$ cat config.mk
export PLATFORM = ihp-sg13g2
export DESIGN_NAME = bcd_seven_seg_scanner
export DESIGN_NICKNAME = d
export VERILOG_FILES = /design/src/rtl/bcd_seven_seg_scanner.sv
export SDC_FILE = /design/constraint.sdc
export NUM_CORES = 1
export LEC_CHECK = 0
export BUFFER_PORTS_ARGS = -buffer_cell sg13g2_buf_2
export CORE_ASPECT_RATIO = 0.5
export CORE_MARGIN = 24
export CORE_UTILIZATION = 59
export DETAILED_ROUTE_END_ITERATION = 10
export PLACE_DENSITY = 0.89
export SYNTH_ARGS = -nofsm -noshare
export SYNTH_HDL_FRONTEND = slang
export SYNTH_SLANG_ARGS = --single-unit
$ cat constraint.sdc
create_clock -name clock -period 3.6 [get_ports clock]
set_input_delay 0.72 -clock clock [delete_from_list [all_inputs] [get_ports clock]]
set_output_delay 0.72 -clock clock [all_outputs]
set_load 0.005 [all_outputs]
$ cat src/rtl/bcd_seven_seg_scanner.sv
// Purpose : latch a packed 8-digit BCD result and sign, decode it to seven-segment
//           patterns and scan them onto a multiplexed common-anode display.
// Latency : capture edge -> held regs; +1 edge -> patterns/flags; +1 edge -> seg/anode.
// Flow    : no backpressure; FLAG_output is a pure capture qualifier, every
//           sampled-high edge overwrites the held value (last one wins).
//
// Ports:
//   clock        system clock
//   reset        asynchronous, active-high reset
//   FLAG_output  upstream result valid (capture qualifier)
//   decimal      packed BCD, digit k at [4k+3:4k], digit 7 most significant
//   negative     sign of the value, 1 = negative
//   anode        digit enables, active-low, bit k = digit k
//   seg          segments {g,f,e,d,c,b,a}, active-low
//   overflow     negative value but no free position left for the minus sign
//   bcd_error    held value contains a digit greater than 9

module bcd_seven_seg_scanner #(
   parameter int SCAN_DIV = 50000,
   parameter int GUARD    = 4,
   parameter int BLANK_LZ = 1
) (
   input  logic        clock,
   input  logic        reset,
   input  logic        FLAG_output,
   input  logic [31:0] decimal,
   input  logic        negative,
   output logic [7:0]  anode,
   output logic [6:0]  seg,
   output logic        overflow,
   output logic        bcd_error
);

   localparam int CW = (SCAN_DIV > 1) ? $clog2(SCAN_DIV) : 1;

   localparam logic [6:0] SEG_BLANK = 7'h7F;
   localparam logic [6:0] SEG_MINUS = 7'h3F;
   localparam logic [6:0] SEG_ERR   = 7'h06;

   // Active-low glyphs; anything above 9 renders as 'E'.
   function automatic logic [6:0] glyph(input logic [3:0] d);
      logic [6:0] g;
      case (d)
         4'd0:    g = 7'h40;
         4'd1:    g = 7'h79;
         4'd2:    g = 7'h24;
         4'd3:    g = 7'h30;
         4'd4:    g = 7'h19;
         4'd5:    g = 7'h12;
         4'd6:    g = 7'h02;
         4'd7:    g = 7'h78;
         4'd8:    g = 7'h00;
         4'd9:    g = 7'h10;
         default: g = SEG_ERR;
      endcase
      return g;
   endfunction

   // ---------------------------------------------------------------------
   // Capture stage. Upstream zeroes 'decimal' while its flag is low, so the
   // held copy is only touched on qualified edges.
   // ---------------------------------------------------------------------
   logic [31:0] held_dec;
   logic        held_neg;

   always_ff @(posedge clock or posedge reset) begin
      if (reset) begin
         held_dec <= 32'd0;
         held_neg <= 1'b0;
      end else if (FLAG_output) begin
         held_dec <= decimal;
         held_neg <= negative;
      end
   end

   // ---------------------------------------------------------------------
   // Decode stage: leading-digit search, blanking, minus placement, flags.
   // ---------------------------------------------------------------------
   logic [2:0] lead;
   logic [6:0] pat_nxt [8];
   logic [6:0] pat_q   [8];
   logic       ovf_nxt;
   logic       err_nxt;

   always_comb begin
      // Highest nonzero digit wins; an all-zero value leaves lead at 0 so
      // digit 0 is always lit.
      lead = 3'd0;
      for (int k = 1; k < 8; k++) begin
         if (held_dec[4*k +: 4] != 4'd0) lead = 3'(k);
      end

      err_nxt = 1'b0;
      for (int k = 0; k < 8; k++) begin
         if ((BLANK_LZ != 0) && (3'(k) > lead)) pat_nxt[k] = SEG_BLANK;
         else                                  pat_nxt[k] = glyph(held_dec[4*k +: 4]);
         if (held_dec[4*k +: 4] > 4'd9) err_nxt = 1'b1;
      end

      // The minus sign goes just left of the leading digit, which is always a
      // blank position when blanking is on and lead < 7. Without blanking, or
      // with all eight digits in use, there is nowhere to put it.
      ovf_nxt = 1'b0;
      if (held_neg) begin
         if ((BLANK_LZ != 0) && (lead != 3'd7)) pat_nxt[lead + 3'd1] = SEG_MINUS;
         else                                   ovf_nxt = 1'b1;
      end
   end

   always_ff @(posedge clock or posedge reset) begin
      if (reset) begin
         for (int k = 0; k < 8; k++) pat_q[k] <= SEG_BLANK;
         overflow  <= 1'b0;
         bcd_error <= 1'b0;
      end else begin
         for (int k = 0; k < 8; k++) pat_q[k] <= pat_nxt[k];
         overflow  <= ovf_nxt;
         bcd_error <= err_nxt;
      end
   end

   // ---------------------------------------------------------------------
   // Scan: slot counter and digit index.
   // ---------------------------------------------------------------------
   logic [CW-1:0] slot_cnt;
   logic [2:0]    digit_idx;
   logic          slot_end;
   logic          in_guard;

   assign slot_end = (slot_cnt == CW'(SCAN_DIV - 1));
   assign in_guard = (slot_cnt < CW'(GUARD));

   always_ff @(posedge clock or posedge reset) begin
      if (reset) begin
         slot_cnt  <= '0;
         digit_idx <= 3'd0;
      end else if (slot_end) begin
         slot_cnt  <= '0;
         digit_idx <= digit_idx + 3'd1;
      end else begin
         slot_cnt  <= slot_cnt + CW'(1);
      end
   end

   // Registered pin drivers, one cycle behind the counter. The guard window
   // at the start of each slot keeps every anode dark while the segment
   // lines settle to the next digit, which suppresses ghosting.
   always_ff @(posedge clock or posedge reset) begin
      if (reset) begin
         anode <= 8'hFF;
         seg   <= SEG_BLANK;
      end else if (in_guard) begin
         anode <= 8'hFF;
         seg   <= SEG_BLANK;
      end else begin
         anode <= ~(8'b1 << digit_idx);
         seg   <= pat_q[digit_idx];
      end
   end

endmodule
**Word-level counts from Yosys, hierarchy flattened**

Memory sizes are Yosys's and may differ from the RTL's.
Cells that the tools add are included.

- Add/subtract/negate cells: 3
- $lt $le $gt $ge: 19
- Equality and inequality tests: 2
- Shifts and indexed selects: 1
- Multiplexer cells: 34
- Bitwise operators: 6
- Reductions and logical operators: 8

Operators by type and width:

| kind | count |
|---|---|
| 56-bit two-way mux | 2 |
| 7-bit two-way mux | 11 |
| 48-bit OR | 1 |
| 4-bit > comparator (second input constant) | 8 |
| 4-bit nonzero test | 7 |
| 7-bit binary-select mux with 3-bit select | 1 |
| 7-bit demux with 3-bit select | 1 |
| 16-bit by 1-bit adder with 16-bit output (second input constant) | 1 |
| 16-bit equality test (second input constant) | 1 |
| 16-bit by 3-bit < comparator with 1-bit output (second input constant) | 1 |
| 16-bit two-way mux | 1 |
| 8-bit NOT | 2 |
| 3-bit > comparator (first input constant) | 4 |
| 3-bit two-way mux | 4 |
| 1-bit two-way mux | 11 |
| 8-bit bitwise AND | 1 |
| 4-bit >= comparator (second input constant) | 2 |
| 8-bit two-way mux | 1 |
| 3-bit NOT with 4-bit output | 2 |
| 1-bit by 3-bit << shifter with 8-bit output (first input constant) | 1 |
| 3-bit by 1-bit adder with 3-bit output (second input constant) | 2 |
| 2-bit by 3-bit > comparator with 1-bit output (first input constant) | 2 |
| 4-bit by 1-bit < comparator with 1-bit output (second input constant) | 1 |
| 2-bit two-way mux | 2 |
| 3 further kinds | 3 |

- Register bits: 125
- ROM bits: 896
- Bits of input ports: 36
- Output and inout bits: 17
- Word-level logic and storage cells: 97
- Memories: 8

Memories:

| name | words | bits a word | rd ports | clocked after Yosys merged registers in | write ports | RTL line | RTL |
|---|---|---|---|---|---|---|---|
| (no name shown) | 16 | 7 | 1 | 0 | 0 | 43 | `case (d)` |
| (no name shown) | 16 | 7 | 1 | 0 | 0 | 43 |  |
| (no name shown) | 16 | 7 | 1 | 0 | 0 | 43 |  |
| (no name shown) | 16 | 7 | 1 | 0 | 0 | 43 |  |
| (no name shown) | 16 | 7 | 1 | 0 | 0 | 43 |  |
| (no name shown) | 16 | 7 | 1 | 0 | 0 | 43 |  |
| 2 more memories | n/a | n/a | n/a | n/a | n/a | n/a |  |

**Logic depth before layout (Yosys ltp)**

Gate-level depths: netlist (run 1).

- Depth in word-level cells: 18
- Gate-level depth with buffers: 7
- Gate-level depth less buffers: 4

**Worst setup path before layout (run 1)**

OpenSTA, ideal clock, no wires.

- Kind: in2reg
- Start: in FLAG_output
- End: reg held_dec[18]
- Setup time: 122 ps
- Data arrival time: 1251 ps
- Required time: 3478 ps
- Path slack: 2227 ps
- Stages on the path: 3
- Buffers on the path: 2
- Cell sequence: buf_1 buf_1 mux2_1

RTL lines:

| element | RTL line | RTL |
|---|---|---|
| start: declaration | 25 | `input logic FLAG_output,` |
| end signal: assignment | 71 | `held_dec <= decimal;` |
| end: declaration | 63 | `logic [31:0] held_dec;` |

No word-level cell between the ends.

**Final worst setup path (run 1)**

- Start: reg held_dec[29]
- End: reg pat_q[30] (netlist name)

- Longest elaborated chain between the ends: 11
- Elaborated cells on any way between the ends: 15
- Classes of those cells: 1 x add/sub; 3 x order compare; 1 x eq/ne; 6 x mux; 2 x bitwise; 2 x reduce/logical

Ends and longest elaborated chain:

| element | RTL line | RTL |
|---|---|---|
| 4-bit nonzero test (*) | 90 | `if (held_dec[4*k +: 4] != 4'd0) lead = 3'(k);` |
| 3-bit two-way mux (*) | 90 |  |
| 3-bit by 1-bit adder with 3-bit output | 105 | `if ((BLANK_LZ != 0) && (lead != 3'd7)) pat_nxt[lead + 3'd1] = SEG_MINUS;` |
| 3-bit NOT with 4-bit output (implied by the code) | 105 |  |
| 4-bit >= comparator (implied by the code) or 4-bit by 1-bit < comparator with 1-bit output (tied branches) | 105 |  |
| 1-bit logical AND (implied by the code) | 105 |  |
| 7-bit two-way mux (implied by the code) | 105 |  |
| 7-bit demux with 3-bit select | 105 |  |
| 48-bit OR (no line) | n/a |  |
| 56-bit two-way mux | 105 |  |
| 56-bit two-way mux (*) | 104 | `if (held_neg) begin` |
| end: declaration | 81 | `logic [6:0] pat_q [8];` |

Mark *: on every way between the ends. The rest lies on a longest branch, timed or not.
A chain may end at the register's enable or synchronous reset.

==> flow_summary.json, run 1 <==
{
  "hold_buffers": 0,
  "cts.path.max_buffers": 3,
  "status": "finished, violations left",
  "required_ps": 3830,
  "wl_per_cell_um": 32.7,
  "syn_inst": 595,
  "drive_gt1_frac": 0.152,
  "path_max_fanout": 8,
  "avgSynthCellArea_um2": 18.5,
  "hold_viol": 0,
  "pwr-share-clk": 0.446,
  "worstPathArrival_ps": 2120,
  "core_area_um2": 17500,
  "ys_seq_elements": 125,
  "area_growth_syn_to_layout_pct": 16.3,
  "synth_top_area_share": 0.555,
  "yosys-top-cells-area": "dfrbpq_1 (56%), mux4_1 (4.8%), o21ai_1 (4.3%)",
  "die-area_um2": 34900,
  "pwr-share-comb": 0.066,
  "p_sw_frac": 0.185,
  "setup_viol": 0,
  "max-vdd-ir-drop_uv": 6080,
  "antenna_found_initial": 0,
  "crit_path_start_kind": "register",
  "n_antenna_cell": 0,
  "yosys_warnings": 1,
  "path_clk_slew_ps": 20,
  "cts-root-buf": "buf_8",
  "seqCellArea_um2": 6120,
  "setup_ws_ps": 1710,
  "crit_type": "register to register",
  "ys_types": 34,
  "violations": "fanout limit",
  "syn_nets": 631,
  "fin_area_um2": 12800,
  "worstHoldPathType": "register to register",
  "finalNetCount": 738,
  "place_area_um2": 11300,
  "skew_ps": 8.05,
  "fp.dieH_um": 145,
  "grt_pass1_wl_um": 35500,
  "tightestPinTransition_ps": 536,
  "rsz0062_at_grt": "no",
  "pwr_density_cell_nw_per_um2": 326,
  "cts_made_buffers": 49,
  "fill_cells": 644,
  "relSlewSlack": 0.786,
  "p_int_mw": 3.41,
  "synth_area_um2": 11000,
  "tap_cells": 0,
  "antenna_left": 0,
  "gr-usage-all-layers": 0.0881,
  "finalMaxSlewViolations": 0,
  "dr.pass1.iters": 4,
  "pre_cts_ws_ps": 1580,
  "multi_input_area_um2": 4070,
  "metal3_length_um": 10400,
  "gp_congestion": 0.498,
  "fin_setup_tns_ps": 0,
  "start_util": 0.630,
  "cts_tree": "built",
  "route.metal4.wl_um": 1470,
  "drt_wl_total_um": 23000,
  "cts_sinks": 125,
  "synth_top_area_cell": "dfrbpq_1",
  "placementRows": 24,
  "fin_crit_ps": 1890,
  "first_global_vias": 4986,
  "period_share": 0.525,
  "ios": 53,
  "die_w_um": 241,
  "seq_area_frac_synth": 0.555,
  "switchingPower_uw": 773,
  "grt_max_degree": 17,
  "cts_resized": 0,
  "h-tree-depth": 5,
  "drc_errors": 0,
  "wl_metal2_um": 11100,
  "viasPerCell": 7.07,
  "cts_setup_buffers": 0,
  "drv_fanout": 1,
  "grt_overflow_total": 0,
  "drt_iter0_drc": 685,
  "p_leak_nw": 414,
  "port-buffer-count": 52,
  "num_vias": 4968,
  "p_seq_frac": 0.488,
  "maxCapViolCount": 0,
  "end_kind": "register",
  "fmax_mhz": 529,
  "dp.final_hpwl_um": 14600,
  "insertion_delay_ps": 370
}
## cells in the final DEF, fill, tap and decap left out, drive strengths merged, types with 8 or more instances in the layout
| master | instances |
|---|---|
| or2 | 10 |
| mux4 | 14 |
| nor2 | 45 |
| nand3 | 24 |
| nand2 | 57 |
| nor4 | 11 |
| a21o | 8 |
| inv | 43 |
| xnor2 | 11 |
| nand2b | 21 |
| buf | 159 |
| a22oi | 11 |
| o21ai | 52 |
| dfrbpq | 125 |
| a21oi | 34 |
| mux2 | 14 |
| xor2 | 8 |
| nand4 | 12 |
| nor3 | 21 |
## critical path, cell delays in order (launching register included)
cell and delay, ps:
dfrbpq_1 240, nor4_1 450, nand4_1 490, buf_1 240, nor2_1 220, nor2b_1 110
## flip-flops by register name (all words and copies together) (netlist names)
name,count
pat_q,56
held_dec,32
slot_cnt,16
anode,8
seg,7
digit_idx,3
bcd_error,1
held_neg,1
overflow,1
## final timing paths
check	start	end	slack [ps]	cells past startpoint
min in group asynchronous	reset	seg[5]	640	2
max in group asynchronous	reset	held_dec[18]	1920	6
max	held_dec[29]	pat_q[30]	1710	5
max reg2reg	held_dec[29]	pat_q[30]	1710	5
min	slot_cnt[13]	slot_cnt[13]	300	1
min reg2reg	slot_cnt[13]	slot_cnt[13]	300	1
## cell usage after synthesis, drive strengths merged
cell	n
and2	3
or3	2
a221oi	3
and3	4
xor2	8
buf	54
nor2	45
a21oi	34
o21ai	52
nand2b	21
or4	2
nor2b	4
a21o	8
dfrbpq	125
nor3	21
nand2	57
xnor2	11
a22oi	11
or2	10
nand4	12
mux4	14
nand3b	2
nor4	11
nand3	24
inv	40
and4	3
mux2	14
## cells by family after synthesis
kind of cell / Yosys count / synth area share
XOR/XNOR: 19 / 0.0250
flip-flops: 125 / 0.555
AND/OR/NAND/NOR: 221 / 0.178
buffers and inverters: 94 / 0.0755
AO/OA/AOI/OAI: 108 / 0.0947
multiplexers: 28 / 0.0714
## layer usage
metal | share of wire | track usage
Metal2 | 0.48 | 0.211
Metal3 | 0.45 | 0.143
Metal4 | 0.064 | 0.00604
Metal5 | 0.00096 | 0
## per-stage QoR
| step | utilization | total power, mW | hold slack [ps] | instances |
|---|---|---|---|---|
| 4_1_cts | 0.733 | 4.17 | 299 | 703 |
| 3_3_place_gp | 0.646 | 2.28 | 287 | 651 |
| 3_5_place_dp | 0.646 | 2.30 | 292 | 651 |
| 6_report | 0.733 | 4.18 | 296 | 703 |
| 2_1_floorplan | - | 2.23 | 267 | 595 |
| 5_1_grt | 0.733 | 4.28 | 313 | 703 |
## layout make-up
type	instances	share of cell area
flip-flops and latches	125	0.478
repair buffers	110	0.0696
multi-input cells	376	0.317
clock inverters	3	0.00127
clock buffers	49	0.117
inverters	40	0.0170
## power groups by stage
| stage | sequential (mW) | clock [mW] | combinational, mW |
|---|---|---|---|
| after global routing | 2.05 | 1.94 | 0.301 |
| after detailed placement | 2.04 | 0 | 0.254 |
| after floorplan | 2.02 | 0 | 0.207 |
| final | 2.04 | 1.87 | 0.278 |
| after CTS | 2.04 | 1.86 | 0.270 |
| after global placement | 2.04 | 0 | 0.243 |
Power figures use the tool's default switching activity.
==> run 2, diff against run 1 <==
- clock period: 3.6 -> 1.9 ns (I/O delays scaled with it)
==> flow_summary.json, run 2 (synthesis gave the netlist of run 1 again) <==
{
  "skew_ps": 9.77,
  "final_cell_mix": "dfrbpq_1 (125), buf_1 (60), nand2_1 (55)",
  "fp.dieH_um": 145,
  "cts_made_buffers": 49,
  "fin_crit_ps": 1650,
  "p_leak_nw": 404,
  "period_share": 0.866,
  "end_kind": "register",
  "num_vias": 4870,
  "insertion_delay_ps": 370,
  "port-buffer-count": 52,
  "viasPerCell": 6.90,
  "top_usage_layer": "Metal2",
  "worstHoldPathType": "input port to register",
  "fin_area_um2": 12800,
  "cts_setup_buffers": 0,
  "hold_viol": 0,
  "ios": 53,
  "drt_wl_total_um": 21200,
  "die_w_um": 241,
  "worstPathArrival_ps": 1870,
  "fin_setup_tns_ps": 0,
  "gr-usage-all-layers": 0.0830,
  "largest_register_ffs": 56,
  "start_util": 0.630,
  "grt_overflow_total": 0,
  "grtUsagemetal3": 0.138,
  "placementRows": 24,
  "metal4_usage": 0.00444,
  "crit_start": "held_dec[25]",
  "antenna_left": 0,
  "setup_viol": 0,
  "cts_sinks": 125,
  "h-tree-depth": 5,
  "relSlewSlack": 0.805,
  "dp.final_hpwl_um": 14800,
  "use_metal2": 0.196,
  "cts-root-buf": "buf_8",
  "finalMaxSlewViolations": 0,
  "crit_chain": "nor4_2 -> nand4_1 -> buf_1 -> nor2_1 -> a221oi_1",
  "rsz0062_at_grt": "no",
  "final_common_cell": "dfrbpq_1",
  "dr.pass1.iters": 5,
  "area_growth_syn_to_layout_pct": 16.5,
  "cts_resized": 0,
  "first_global_vias": 4901,
  "worstHoldStart": "decimal[19]",
  "cp_slowest_cell": "nand4_1",
  "fmax_mhz": 608,
  "pwr_density_cell_nw_per_um2": 612,
  "violations": "fanout limit",
  "tap_cells": 0,
  "grt_max_degree": 17,
  "crit_type": "register to register",
  "status": "finished, violations left",
  "max-vdd-ir-drop_uv": 23100,
  "core_area_um2": 17500,
  "top_register": "pat_q",
  "place_area_um2": 11300,
  "top_regs": "pat_q (56), held_dec (32), slot_cnt (16)",
  "finalNetCount": 741,
  "rr_startpoint": "held_dec[25]",
  "wl_per_cell_um": 30.1,
  "die-area_um2": 34900,
  "antenna_found_initial": 0,
  "path_clk_slew_ps": 20,
  "required_ps": 2120,
  "drv_fanout": 1,
  "drc_errors": 0,
  "grt_pass1_wl_um": 33800,
  "cts.path.max_buffers": 3,
  "cts_tree": "built",
  "maxCapViolCount": 0,
  "drive_gt1_frac": 0.154,
  "drt_iter0_drc": 501,
  "n_antenna_cell": 0,
  "critPathMaxStageDelay_ps": 390,
  "hold_buffers": 0,
  "crit_path_start_kind": "register",
  "tightestPinTransition_ps": 488,
  "path_max_fanout": 8,
  "gp_congestion": 0.502
}
==> run 2: through the flow <==
stage	total power, mW	instances	setup WS [ps]	hold WS, ps	util
6_report	7.87	706	254	182	0.734
5_1_grt	8.10	706	75.3	161	0.734
4_1_cts	7.86	706	304	163	0.734
3_5_place_dp	4.36	654	325	283	0.647
3_3_place_gp	4.33	653	426	280	0.647
2_1_floorplan	4.21	595	216	267	-
==> run 2: final timing paths <==
| path | depth (start not counted) | slack (ps) | endpoint |
|---|---|---|---|
| max | 5 | 250 | pat_q[32] |
| min | 3 | 180 | held_dec[19] |
| max reg2reg | 5 | 250 | pat_q[32] |
| min reg2reg | 1 | 290 | slot_cnt[13] |
| max in group asynchronous | 5 | 940 | pat_q[29] |
| min in group asynchronous | 2 | 280 | seg[2] |
==> run 2: critical path, delay by kind of cell, from the launching register on <==
family                 cells  cell delay (ps)
and+or+nand+nor            3              940
DFF                        1              240
buffers and inverters      1              230
AOI/OAI and AO/OA          1              100
==> run 2: area by class of cell <==
class,instances,area [um^2]
repair buffers,113,916
multi-input cells,376,4070
fillers,668,4660
flip-flops and latches,125,6120
clock inverters,3,16.3
inverters,40,220
clock buffers,49,1500
==> run 2: report_power, final <==
part           internal, mW  switching, mW
registers              3.76          0.102
clock network          2.49          0.999
logic                 0.211          0.306
==> run 2: metal layers <==
layer / up-vias / routed length, um
Metal5: - / 44
Metal4: 9 / 1270
Metal3: 249 / 9660
Metal2: 2248 / 10200
Metal1: 2364 / -
==> run 3, diff against run 2 <==
- CORE_UTILIZATION: 59 -> 60
- CTS_BUF_LIST: default -> sg13g2_buf_4
- PLACE_DENSITY: 0.89 -> 0.9
==> flow_summary.json, run 3 (synthesis gave the netlist of run 1 again) <==
{
  "status": "finished, violations left",
  "violations": "fanout limit",
  "core_area_um2": 17400,
  "p_leak_nw": 412,
  "drc_errors": 0,
  "top_regs": "pat_q (56), held_dec (32), slot_cnt (16)",
  "wl_metal2_um": 9810,
  "crit_path_start_kind": "register",
  "placementRows": 24,
  "fill_cells": 749,
  "dp.final_hpwl_um": 14400,
  "num_vias": 4591,
  "pwr_density_cell_nw_per_um2": 498,
  "n_antenna_cell": 0,
  "h-tree-depth": 5,
  "dr.pass1.iters": 5,
  "cts.path.max_buffers": 3,
  "crit_start": "held_dec[29]",
  "antenna_left": 0,
  "wl_per_cell_um": 27.7,
  "area_growth_syn_to_layout_pct": 9.35,
  "fin_setup_tns_ps": 0,
  "start_util": 0.635,
  "fp.dieH_um": 144,
  "metal3_length_um": 8850,
  "drv_fanout": 1,
  "finalNetCount": 740,
  "cts_made_buffers": 49,
  "port-buffer-count": 52,
  "drt_iter0_drc": 419,
  "cts_tree": "built",
  "path_max_fanout": 8,
  "worstHoldPathType": "input port to register",
  "fmax_mhz": 651,
  "final_common_cell": "dfrbpq_1",
  "end_kind": "register",
  "insertion_delay_ps": 390,
  "die-area_um2": 34500,
  "largest_register_ffs": 56,
  "worstHoldStart": "decimal[27]",
  "tightestPinTransition_ps": 466,
  "drive_gt1_frac": 0.160,
  "rsz0062_at_grt": "no",
  "antenna_found_initial": 0,
  "power_mw": 6.01,
  "grt_max_degree": 17,
  "top_register": "pat_q",
  "hold_buffers": 0,
  "route.metal4.wl_um": 773,
  "multi_input_area_um2": 4070,
  "hold_viol": 0,
  "cts_sinks": 125,
  "finalMaxSlewViolations": 0,
  "cts_setup_buffers": 0,
  "gr-usage-all-layers": 0.0776,
  "gp_congestion": 0.520,
  "first_global_vias": 4584,
  "die_w_um": 240,
  "seqCellArea_um2": 6120,
  "grt_overflow_total": 0,
  "max-vdd-ir-drop_uv": 6660,
  "crit_type": "register to register",
  "worstPathArrival_ps": 1770,
  "rr_startpoint": "held_dec[29]",
  "hold-worst-slack_ps": 161,
  "period_share": 0.808,
  "grt_pass1_wl_um": 30700,
  "fin_crit_ps": 1540,
  "tap_cells": 0,
  "ios": 53,
  "relSlewSlack": 0.814,
  "setup_viol": 0,
  "skew_ps": 17.8,
  "path_clk_slew_ps": 40,
  "maxCapViolCount": 0,
  "final_cell_mix": "dfrbpq_1 (125), buf_2 (57), nand2_1 (55), buf_1 (55), o21ai_1 (52)",
  "cts_resized": 0,
  "cts-root-buf": "buf_4",
  "required_ps": 2140,
  "viasPerCell": 6.51,
  "drt_wl_total_um": 19600
}
[run 3: layout make-up]
class | count | share of cell area
Clock buffer | 49 | 0.0590
Clock inverter | 3 | 0.00135
Inverter | 40 | 0.0182
Multi-Input combinational cell | 376 | 0.338
Sequential cell | 125 | 0.508
Timing Repair Buffer | 112 | 0.0760
[run 3: worst max-delay path, cell delays in order, from the launching register on]
cell	delay, ps
dfrbpq_1	240
nor4_1	290
nand4_1	390
buf_2	220
nor2_1	180
a221oi_1	80
[run 3: per-stage QoR]
| stage | std cells | utilization | setup slack [ps] | cell area [um^2] |
|---|---|---|---|---|
| 6_report | 705 | 0.694 | 364 | 12100 |
| 5_1_grt | 705 | 0.694 | 98.9 | 12100 |
| 4_1_cts | 705 | 0.694 | 318 | 12100 |
| 3_5_place_dp | 653 | 0.652 | 339 | 11300 |
| 3_3_place_gp | 653 | 0.652 | 419 | 11300 |
| 2_1_floorplan | 595 | - | 216 | 11000 |
[run 3: worst paths after layout]
check	end	cells past startpoint	slack, ps
max	pat_q[32]	5	360
min	held_dec[27]	3	160
max reg2reg	pat_q[32]	5	360
min reg2reg	slot_cnt[15]	2	310
max in group asynchronous	pat_q[55]	5	1020
min in group asynchronous	slot_cnt[12]	2	280
[run 3: layer usage]
layer	up-vias	global-route usage	share of wire
Metal4	11	0.00263	0.040
Metal3	165	0.124	0.45
Metal2	2051	0.193	0.50
Metal5	-	0.000596	0.0062
Metal1	2364	-	-
[run 3: where the power goes]
| group | internal, mW | switching (mW) |
|---|---|---|
| Combinational | 0.211 | 0.275 |
| Clock | 0.943 | 0.726 |
| Sequential | 3.75 | 0.103 |
| Total | 4.90 | 1.10 |
